--- src/rtl/lifo_stack.sv ---
// rtl/lifo_stack.sv - parametrised LIFO stack with peek, replace, occupancy count and sticky error flags
// The pointer is the occupancy count itself; slot count-1 is the top of stack.
module lifo_stack #(
  parameter int WIDTH = 8,
  parameter int DEPTH = 4,
  localparam int CW = $clog2(DEPTH + 1)
) (
  input  logic             clk,
  input  logic             rst,
  input  logic             push,
  input  logic             pop,
  input  logic             clear,
  input  logic [WIDTH-1:0] data_in,
  output logic [WIDTH-1:0] data_out,
  output logic             pop_valid,
  output logic [WIDTH-1:0] top,
  output logic [CW-1:0]    count,
  output logic             full,
  output logic             empty,
  output logic             overflow,
  output logic             underflow
);

  localparam int AW = (DEPTH > 1) ? $clog2(DEPTH) : 1;
  localparam logic [CW-1:0] FULL_CNT = CW'(DEPTH);

  logic [WIDTH-1:0] mem [DEPTH];

  logic [CW-1:0]    count_q, count_d;
  logic [WIDTH-1:0] data_out_q, data_out_d;
  logic             pop_valid_q, pop_valid_d;
  logic             overflow_q, overflow_d;
  logic             underflow_q, underflow_d;

  logic             wr_en;
  logic [AW-1:0]    wr_addr;
  logic [AW-1:0]    top_addr;
  logic [WIDTH-1:0] top_w;
  logic             full_w, empty_w;

  assign full_w   = (count_q == FULL_CNT);
  assign empty_w  = (count_q == '0);
  assign top_addr = AW'(count_q - 1'b1);
  assign top_w    = empty_w ? '0 : mem[top_addr];

  always_comb begin
    count_d     = count_q;
    data_out_d  = data_out_q;
    pop_valid_d = 1'b0;
    overflow_d  = overflow_q;
    underflow_d = underflow_q;
    wr_en       = 1'b0;
    wr_addr     = AW'(count_q);

    if (clear) begin
      count_d     = '0;
      overflow_d  = 1'b0;
      underflow_d = 1'b0;
    end else begin
      unique case ({push, pop})
        2'b10: begin
          if (full_w) begin
            overflow_d = 1'b1;
          end else begin
            wr_en   = 1'b1;
            count_d = count_q + 1'b1;
          end
        end
        2'b01: begin
          if (empty_w) begin
            underflow_d = 1'b1;
          end else begin
            data_out_d  = top_w;
            pop_valid_d = 1'b1;
            count_d     = count_q - 1'b1;
          end
        end
        2'b11: begin
          // Replace overwrites the top in place; on an empty stack only the push half succeeds.
          if (empty_w) begin
            wr_en       = 1'b1;
            count_d     = count_q + 1'b1;
            underflow_d = 1'b1;
          end else begin
            data_out_d  = top_w;
            pop_valid_d = 1'b1;
            wr_en       = 1'b1;
            wr_addr     = top_addr;
          end
        end
        default: ;
      endcase
    end
  end

  always_ff @(posedge clk or posedge rst) begin
    if (rst) begin
      count_q     <= '0;
      data_out_q  <= '0;
      pop_valid_q <= 1'b0;
      overflow_q  <= 1'b0;
      underflow_q <= 1'b0;
    end else begin
      count_q     <= count_d;
      data_out_q  <= data_out_d;
      pop_valid_q <= pop_valid_d;
      overflow_q  <= overflow_d;
      underflow_q <= underflow_d;
    end
  end

  always_ff @(posedge clk) begin
    if (wr_en) begin
      mem[wr_addr] <= data_in;
    end
  end

  assign data_out  = data_out_q;
  assign pop_valid = pop_valid_q;
  assign top       = top_w;
  assign count     = count_q;
  assign full      = full_w;
  assign empty     = empty_w;
  assign overflow  = overflow_q;
  assign underflow = underflow_q;

endmodule

--- config.mk ---
export PLATFORM = asap7
export DESIGN_NAME = lifo_stack
export DESIGN_NICKNAME = d
export VERILOG_FILES = /design/src/rtl/lifo_stack.sv
export SDC_FILE = /design/constraint.sdc
export NUM_CORES = 1
export LEC_CHECK = 0
export ABC_AREA = 1
export BUFFER_PORTS_ARGS = -buffer_cell BUFx2_ASAP7_75t_R
export CAP_MARGIN = 20
export CORE_MARGIN = 1.2
export CORE_UTILIZATION = 59
export CORNER = BC
export CTS_CLUSTER_DIAMETER = 15
export DETAILED_ROUTE_END_ITERATION = 10
export GPL_ROUTABILITY_DRIVEN = 0
export PLACE_DENSITY_LB_ADDON = 0.12
export SETUP_SLACK_MARGIN = 50.0
export SLEW_MARGIN = 10
export SYNTH_ARGS = -nofsm -noshare
export SYNTH_HDL_FRONTEND = slang
export SYNTH_SLANG_ARGS = --single-unit
--- constraint.sdc ---
# times in ps, capacitances in fF
create_clock -name clk -period 280 [get_ports clk]
set_clock_uncertainty 20 [all_clocks]
set_input_delay 14 -clock clk [delete_from_list [all_inputs] [get_ports clk]]
set_output_delay 14 -clock clk [all_outputs]
set_load 2 [all_outputs]
==> results of run 1 <==
==> critical path, stage by stage (launching register included) <==
cell         delay [ps]
DFFASRHQNx1          62
BUFx3                23
NOR2x2               11
BUFx6f               17
NAND2x1               6
OA211x2              29
NOR2x1                8
BUFx3                14
==> kinds of logic after synthesis <==
| family | synth area share, % |
|---|---|
| buf+inv | 11.60 |
| flops | 34.97 |
| xor+xnor | 0.7663 |
| compound gates | 20.52 |
| simple gates | 32.04 |
| other cells | 0.1045 |
==> layout make-up <==
class	instances	area [um^2]	area share, %
repair buffers	114	10.28	18.98
clock inverters	1	0.1021	0.1884
well taps	60	1.750	3.230
inverters	57	2.712	5.007
flip-flops and latches	46	14.64	27.03
clock buffers	7	0.7144	1.319
tie cells	14	0.6124	1.131
multi-input cells	193	23.36	43.12
==> worst paths after layout <==
path                                 startpoint                 endpoint  slack, ps  cells after the start
setup / recovery           count[1]$_DFFE_PP0P_                   top[1]         32                      7
hold / removal                            clear     count[0]$_DFFE_PP0P_          2                      5
setup reg to reg           count[0]$_DFFE_PP0P_      mem[2][1]$_DFFE_PP_         42                     11
hold reg to reg             mem[1][3]$_DFFE_PP_      mem[1][3]$_DFFE_PP_         23                      3
max in group asynchronous                   rst     count[2]$_DFFE_PP0P_        222                      6
min in group asynchronous                   rst  data_out[1]$_DFFE_PP0P_          3                      6
==> cell usage in the layout (no fill, tap or decap), drive strengths merged, types with 3 or more instances in the layout <==
| cell type | n |
|---|---|
| OA21 | 13 |
| NOR2 | 42 |
| AOI22 | 4 |
| INV | 58 |
| NAND3 | 19 |
| AO21 | 3 |
| DFFASRHQN | 14 |
| NAND2 | 35 |
| NOR3 | 17 |
| OA211 | 4 |
| AO22 | 8 |
| TIEHI | 14 |
| OAI21 | 23 |
| DFFHQN | 32 |
| AOI21 | 19 |
| BUF | 121 |
==> registers in the layout, indices dropped and copies added, names as in the netlist <==
register / flops
underflow: 1
count: 3
pop_valid: 1
data_out: 8
mem: 32
overflow: 1
==> metrics by stage <==
stage,area [um^2],hold WS [ps],cells
2_1_floorplan,42.43,-1.964,334
3_3_place_gp,45.50,15.13,416
3_5_place_dp,45.50,15.24,416
4_1_cts,51.15,0.5542,476
5_1_grt,54.16,1.420,492
6_report,54.16,2.203,492
==> metal layers <==
layer,vias up,routed length (um)
M5,0,23
M2,1636,305
M1,1208,-
M3,142,430
M6,0,0
M7,-,0
M4,20,66
==> power breakdown <==
group          internal (mW)  leakage [nW]  switching, mW  total (mW)
logic                  0.490          23.9          0.620        1.11
clock network         0.0599         0.603         0.0854       0.145
registers              0.451          6.45         0.0585       0.510
total                   1.00          30.9          0.764        1.77
==> repair_timing <==
item	CTS	global route
setup endpoints to repair	41	41
setup buffers	14	13
resized for setup	27	32
pin swaps	11	16
hold endpoints to repair	52	0
hold buffers	36	0
cloned	2	3
==> run summary, run 1 <==
M2 usage = 18.05%
flops & latches, synth = 46
top-area cell type share of the netlist area = 22.29%
gr ovfl total = 0
Via Count = 3,006
# H-tree levels = 2
1st-iter DRT viols = 42
clk slew on worst S/H paths = 31 ps
DR vias/cell = 6.110
Setup WS post-layout = 32.39 ps
Fmax = 4.039 GHz
DIE AREA = 117.1 um^2
die width = 10.82 um
hold crit path type = in2reg
IO buf count = 36
critical path class = reg2out
core area = 67.80 um^2
cell count after synthesis = 321
Starting Density = 61.74%
largest net degree at the start of global routing = 21
Placement Setup Slack = 32.05 ps
busiest grt layer = M3
synthesized area = 41.86 um^2
Hold Fails Final Rpt = 0
drt pass-1 iters = 4
most common cell in the netlist = INVx1
RSZ-0062 raised after global routing = true
Wirelength per Cell = 1.675 um
Final nets = 444
TritonCTS Buffers = 5
Routed WL = 824 um
critical path endpoint category = output pin
first-pass GRT wire length = 1.282 mm
synth top area cells = DFFHQNx1 (22%), DFFASRHQNx1 (13%), NOR2x1 (8.2%)
Slew @ Worst Pin = 55.96 ps
placement row count = 30
Ports = 37
VDD IR-drop max = 8751 uV
layout cell share with drive strength beyond 1 = 38.89%
grt M3 use = 18.89%
most instantiated cells after synthesis = INVx1 (52), NOR2x1 (39), NAND2x1 (33), DFFHQNx1 (32), OAI21x1 (23)
Worst slew margin = 82.51%
mean area per synthesized cell = 0.1304 um^2
Antenna Cells = 0
ys flop type = DFFHQNx1
GRT Total Usage = 8.534%
fin. max-slew vios = 0
final setup vio count = 0
crit path time final = 247.6 ps
Pwr Total = 1.765 mW
startpoint types = flop
period utilization = 88.43%
Area growth syn-to-layout = 29.40%
GR Layer Usage M4 = 2.055%
Fillers = 300
DR DRC count = 0
area leader, netlist = DFFHQNx1
Max FO, Critical Path = 5
CTS tree = done
clock sinks = 46
P_leak = 30.91 nW
Routed Antenna Nets = 0
WP data required = 246 ps
Die Span Y = 10.82 um
max cap viols = 0
Skew-Pair Late Insertion Delay = 41 ps
Post-DP HPWL = 505.1 um
status = finished clean
WP data arrival = 214 ps
post-synth cell types = 27
vias in the first global route = 2,808
post-layout util = 79.89%
Seq/Total Area, Yosys = 34.97%
CTS root buf = BUFx2
Async S/R FF share, synth = 30.43%
maximum clock path buffer count = 2
YS warnings = 1
TNS Setup = 0 ps
PD cells = 32,590 nW/um^2
Note: power is estimated with default switching activity, not from simulation.
==> run 2: changes to the inputs <==
ABC_AREA = 0   (was 1)
CORE_UTILIZATION = 58   (was 59)
PLACE_DENSITY_LB_ADDON = 0.2   (was 0.12)
==> run summary, run 2 <==
Antenna Cells = 0 (unchanged)
hold wc startpoint = data_in[2]
Max FO, Critical Path = 6 (+1)
Setup WS post-layout = 49.29 ps (+16.90 ps)
crit path time final = 230.7 ps (-16.90 ps)
TNS Setup = 0 ps (unchanged)
Seq/Total Area, Yosys = 41.10% (+6.1 points)
Placement Setup Slack = 41.60 ps (+9.551 ps)
die width = 10.24 um (-5.4%)
core area = 58.79 um^2 (-13%)
critical path class = reg2out
FF-to-FF setup slack = 50 ps (+7 ps)
mean area per synthesized cell = 0.1281 um^2 (-1.7%)
Worst slew margin = 66.42% (-16 points)
flops & latches, synth = 46 (unchanged)
critical path's slowest cell = DFFASRHQNx1
Adder-Cell Fraction of Synth Area = 0% (unchanged)
largest net degree at the start of global routing = 43 (+100%)
CP peak stage delay = 50 ps (-12 ps)
Area growth syn-to-layout = 24.11%
Ports = 37 (unchanged)
fin. max-slew vios = 0 (unchanged)
clock sinks = 46 (unchanged)
GRT Total Usage = 8.454% (-0.080 points)
vias in the first global route = 2,455 (-13%)
Worst R2R Start = count[1]$_DFFE_PP0P_
CTS tree = done
top-area cell type share of the netlist area = 26.20% (+3.9 points)
P_leak = 26.95 nW (-13%)
ys flop type = DFFHQNx1
area leader, netlist = DFFHQNx1
worst path cell trace = BUFx6f -> BUFx10 -> NAND2x1 -> OA211x2 -> OA21x2 -> BUFx2
Slew @ Worst Pin = 107.5 ps (+51.51 ps)
Final nets = 381 (-14%)
Die Span Y = 10.24 um (-5.4%)
WHS Endpoint = mem[0][2]$_DFFE_PP_
PD cells = 17,240 nW/um^2 (-47%)
final setup vio count = 0 (unchanged)
DR vias/cell = 6.325 (+3.5%)
maximum clock path buffer count = 2 (unchanged)
1st-iter DRT viols = 40 (-4.8%)
Via Count = 2,688 (-11%)
main combinational cell family by area after synthesis = compound AO/OA/AOI/OAI gates
commonest non-fill, non-tap cell in the layout = BUFx2
Routed WL = 727 um (-12%)
post-synth cell types = 28 (+3.7%)
clk slew on worst S/H paths = 30 ps (about the same)
Cell Count, Final, Fillers Out = 425 (-14%)
crit-path leading delay family = flip-flops
Post-DP HPWL = 490 um (-3.0%)
hold crit path type = in2reg
IO buf count = 36 (unchanged)
reg2reg path depth = 6 (-5)
status = finished clean
most instantiated cells after synthesis = INVx1 (49), OA21x2 (41), DFFHQNx1 (32), NAND2x1 (29), OR3x1 (25)
complex-gate fraction of the synthesized area = 28.08% (+7.6 points)
synth top area cells = DFFHQNx1 (26%), DFFASRHQNx1 (15%), OA21x2 (12%)
gr ovfl total = 0 (unchanged)
# H-tree levels = 2 (unchanged)
Skew-Pair Late Insertion Delay = 41 ps (about the same)
Hold Fails Final Rpt = 0 (unchanged)
max cap viols = 0 (unchanged)
period utilization = 82.40% (-6.0 points)
Routed Antenna Nets = 0 (unchanged)
commonest cells after routing, fill and taps aside = BUFx2 (79), INVx1 (48), OA21x2 (41)
drt pass-1 iters = 4 (unchanged)
layout cell share with drive strength beyond 1 = 49.05% (+10 points)
Largest register FFs = 32 (unchanged)
Pwr Total = 0.7622 mW (-57%)
YS warnings = 1 (unchanged)
DP Cell Count = 366 (-12%)
TritonCTS Buffers = 5 (unchanged)
Fillers = 286 (-4.7%)
CP bufs+invs = 3 (unchanged)
Starting Density = 60.59% (-1.2 points)
Wirelength per Cell = 1.711 um (+2.1%)
most common cell in the netlist = INVx1
WP data required = 246 ps (about the same)
Fmax = 4.334 GHz (+7.3%)
critical path endpoint category = output pin
synthesized area = 35.62 um^2 (-15%)
post-synthesis simple-gate area fraction = 18.01% (-14 points)
CTS root buf = BUFx2
placement row count = 28 (-6.7%)
DR DRC count = 0 (unchanged)
RSZ-0062 raised after global routing = true
WP data arrival = 197 ps (-17 ps)
xor and xnor area share after synthesis = 0.9005% (+0.13 points)
Async S/R FF share, synth = 30.43% (unchanged)
cell count after synthesis = 278 (-13%)
DIE AREA = 104.8 um^2 (-11%)
Worst Hold Path Cells = 5 (unchanged)
VDD IR-drop max = 4585 uV (-48%)
r2r endpoint = mem[3][1]$_DFFE_PP_
first-pass GRT wire length = 1.129 mm (-12%)
startpoint types = flop
Reg with most FFs = mem
run 2: cells by family after synthesis:
kind of cell	after synthesis
other cells	1
buf+inv	72
simple gates	72
xor+xnor	2
flops	46
compound gates	85
run 2: through the flow:
stage / utilization [%] / cell area, um^2 / hold WS [ps]
after floorplan: - / 36.19 / -11.97
after global placement: 66.22 / 38.93 / 4.648
after detailed placement: 66.22 / 38.93 / 5.467
after CTS: 73.36 / 43.13 / 0.08327
after global routing: 75.20 / 44.21 / 0.08864
final: 75.20 / 44.21 / 1.193
run 2: routing by layer:
| layer | vias to the layer above | GRT usage (%) | wire, um |
|---|---|---|---|
| M2 | 1427 | 19.35 | 276 |
| M1 | 1082 | - | - |
| M3 | 159 | 16.96 | 349 |
| M4 | 20 | 2.428 | 80 |
| M7 | - | 0 | 0 |
| M6 | 0 | 0 | 0 |
| M5 | 0 | 2.275 | 20 |
run 2: power breakdown:
part           total, mW  internal (mW)  switching (mW)
Sequential         0.358          0.329          0.0287
Combinational      0.255          0.139           0.116
Clock              0.149         0.0672          0.0822
run 2: final cells by class:
cell class	count	area [um^2]	area share, %
Clock inverter	1	0.08748	0.1979
Sequential cell	46	14.64	33.11
Tap cell	56	1.633	3.694
Tie cell	14	0.6124	1.385
Timing Repair Buffer	90	7.203	16.29
Multi-Input combinational cell	159	16.88	38.19
Inverter	52	2.377	5.376
Clock buffer	7	0.7727	1.748
run 2: how the worst max path moves through the flow:
stage	from	endpoint	slack [ps]	cells after the start
after floorplan	count[0]$_DFFE_PP0P_	mem[2][6]$_DFFE_PP_	75	7
after global placement	count[0]$_DFFE_PP0P_	data_out[5]$_DFFE_PP0P_	44	6
after CTS	count[0]$_DFFE_PP0P_	top[6]	50	5
after global routing	count[1]$_DFFE_PP0P_	top[5]	43	6
final	count[1]$_DFFE_PP0P_	top[3]	49	6
after detailed placement	count[1]$_DFFE_PP0P_	mem[1][0]$_DFFE_PP_	42	5
run 2: worst reg2reg max path, delay by kind of cell (launching register included):
kind                   cells  stage delay [ps]
AND/OR/NAND/NOR            2               54
AO/OA/AOI/OAI              2               54
flip-flops                 1               51
buffers and inverters      2               43
run 2: repair_timing:
action | 4_1_cts | 5_1_grt
hold buffers | 38 | 0
setup endpoints to repair | 32 | 31
hold endpoints to repair | 57 | 0
pin swaps | 0 | 2
setup buffers | 5 | 5
gates cloned | 0 | 3
resized for setup | 5 | 8
==> run 3: changes to the inputs <==
clock period = 225 ps   (was 280 ps; I/O delays follow)
==> run summary, run 3 (synthesis gave the netlist of run 2 again) <==
status = finished with violations
failing checks = negative setup slack
internal power = 0.6464 mW (+21%)
Flop pwr share = 47.0% (about the same)
post-layout util = 81.80% (+6.6 points)
critical path's slowest cell = DFFASRHQNx1
core area = 58.79 um^2 (unchanged)
TritonCTS Buffers = 5 (unchanged)
final setup vio count = 8 (+8)
Ports = 37 (unchanged)
commonest cells after routing, fill and taps aside = BUFx2 (73), INVx1 (47), OA21x2 (41)
first-pass GRT wire length = 1.300 mm (+15%)
DR DRC count = 0 (unchanged)
Switching Share = 32.38% (+2.7 points)
maximum clock path buffer count = 2 (unchanged)
Routed Antenna Nets = 0 (unchanged)
clk slew on worst S/H paths = 36 ps (+6 ps)
worst path cell trace = BUFx6f -> BUFx6f -> NAND2x1 -> OA211x2 -> OA21x2 -> BUFx2
Sequential Area = 14.64 um^2 (unchanged)
fin. max-slew vios = 0 (unchanged)
Slew @ Worst Pin = 66.38 ps (-41.08 ps)
GRT Total Usage = 9.884% (+1.4 points)
commonest non-fill, non-tap cell in the layout = BUFx2
Hold WS = 0.8600 ps (-0.3334 ps)
Routed WL = 821 um (+13%)
area of the multi-input gates = 18.15 um^2 (+7.5%)
gr ovfl total = 0 (unchanged)
VDD IR-drop max = 4333 uV (-5.5%)
CP bufs+invs = 3 (unchanged)
Logic pwr share = 36.6% (+3.2 points)
RSZ-0062 raised after global routing = true
DR vias/cell = 6.577 (+4.0%)
Skew-Pair Late Insertion Delay = 43 ps (+2 ps)
IO buf count = 36 (unchanged)
crit path time final = 230.1 ps
Final nets = 403 (+5.8%)
WP data arrival = 199 ps (+2 ps)
Worst slew margin = 79.26% (+13 points)
Max FO, Critical Path = 11 (+5)
CP peak stage delay = 51 ps (about the same)
Die Span Y = 10.24 um (unchanged)
PD cells = 19,880 nW/um^2 (+15%)
crit-path leading delay family = flip-flops
CP most frequent cell = BUFx6f
Placement Setup Slack = 10.97 ps (-30.63 ps)
FF-to-FF setup slack = 4 ps (-46 ps)
Cell Count, Final, Fillers Out = 447 (+5.2%)
Fillers = 234 (-18%)
layout cell share with drive strength beyond 1 = 54.48% (+5.4 points)
placed inst area = 39.89 um^2 (+2.5%)
Wirelength per Cell = 1.837 um (+7.4%)
Reg with most FFs = mem
P_leak = 32.09 nW (+19%)
Antenna Cells = 0 (unchanged)
CTS tree = done
startpoint types = flop
clock sinks = 46 (unchanged)
Area growth syn-to-layout = 35.00%
Setup WS post-layout = -5.097 ps (-54.38 ps)
max cap viols = 0 (unchanged)
DIE AREA = 104.8 um^2 (unchanged)
largest net degree at the start of global routing = 18 (-58%)
hold crit path type = in2reg
DP Cell Count = 375 (+2.5%)
WP data required = 194 ps (-52 ps)
Largest register FFs = 32 (unchanged)
critical path endpoint category = output pin
Hold Fails Final Rpt = 0 (unchanged)
Starting Density = 60.59% (unchanged)
drt pass-1 iters = 4 (unchanged)
placement row count = 28 (unchanged)
TNS Setup = -28.50 ps (-28.50 ps)
fin area = 48.08 um^2 (+8.8%)
CTS root buf = BUFx2
period utilization = 102.3%
Via Count = 2,940 (+9.4%)
# H-tree levels = 2 (unchanged)
vias in the first global route = 2,649 (+7.9%)
Switch Pwr = 0.3096 mW (+37%)
clock power share = 16.4% (-3.2 points)
critical path class = reg2out
Post-DP HPWL = 492.9 um (+0.59%)
Pwr Total = 0.9561 mW (+25%)
die width = 10.24 um (unchanged)
1st-iter DRT viols = 76 (+90%)
Fmax = 4.346 GHz
[run 3: routing by layer]
| metal | up-vias | routed length, um | global-route usage (%) |
|---|---|---|---|
| M7 | - | 0 | 0 |
| M6 | 0 | 0 | 0 |
| M5 | 0 | 15 | 1.861 |
| M4 | 19 | 105 | 2.747 |
| M3 | 214 | 416 | 21.19 |
| M2 | 1573 | 283 | 21.86 |
| M1 | 1134 | - | - |
[run 3: layout make-up]
| type | instances | share of cell area, % |
|---|---|---|
| clock buffer | 5 | 0.7580 |
| clock inverter | 3 | 0.6064 |
| inverter | 52 | 5.215 |
| multi-input combinational | 163 | 37.75 |
| sequential | 46 | 30.44 |
| tap | 56 | 3.396 |
| tie | 14 | 1.274 |
| timing repair buffer | 107 | 20.44 |
| timing repair inverter | 1 | 0.1213 |
[run 3: timing repair]
item                                    in CTS  in global routing
pin swaps                                   19                 10
hold buffers                                40                  0
endpoints found under the setup margin      56                 56
resized for setup                           53                 14
setup buffers                               14                  3
cloned                                       7                  0
hold endpoints to repair                    60                  0
[run 3: worst reg2reg max path, delay by kind of cell, from the launching register on]
family                 cells  stage delay [ps]
flip-flops                 1               51
AND/OR/NAND/NOR            3               66
buffers and inverters      4               54
AO/OA/AOI/OAI              1               17
[run 3: worst paths after layout]
kind	from	end	depth (start not counted)
worst max-delay path	count[1]$_DFFE_PP0P_	top[4]	6
worst min-delay path	data_in[4]	mem[2][4]$_DFFE_PP_	5
worst max register to register	count[1]$_DFFE_PP0P_	data_out[3]$_DFFE_PP0P_	8
worst min register to register	overflow$_DFFE_PP0P_	overflow$_DFFE_PP0P_	1
max in group asynchronous	rst	pop_valid$_DFF_PP0_	7
min in group asynchronous	rst	underflow$_DFFE_PP0P_	7
[run 3: power by group through the flow]
stage                     clock network, mW  logic (mW)  registers (mW)
after floorplan                           0       0.237           0.453
after global placement                    0       0.286           0.456
after detailed placement                  0       0.289           0.457
after CTS                             0.156       0.337           0.445
after global routing                  0.164       0.366           0.453
final                                 0.157       0.350           0.449
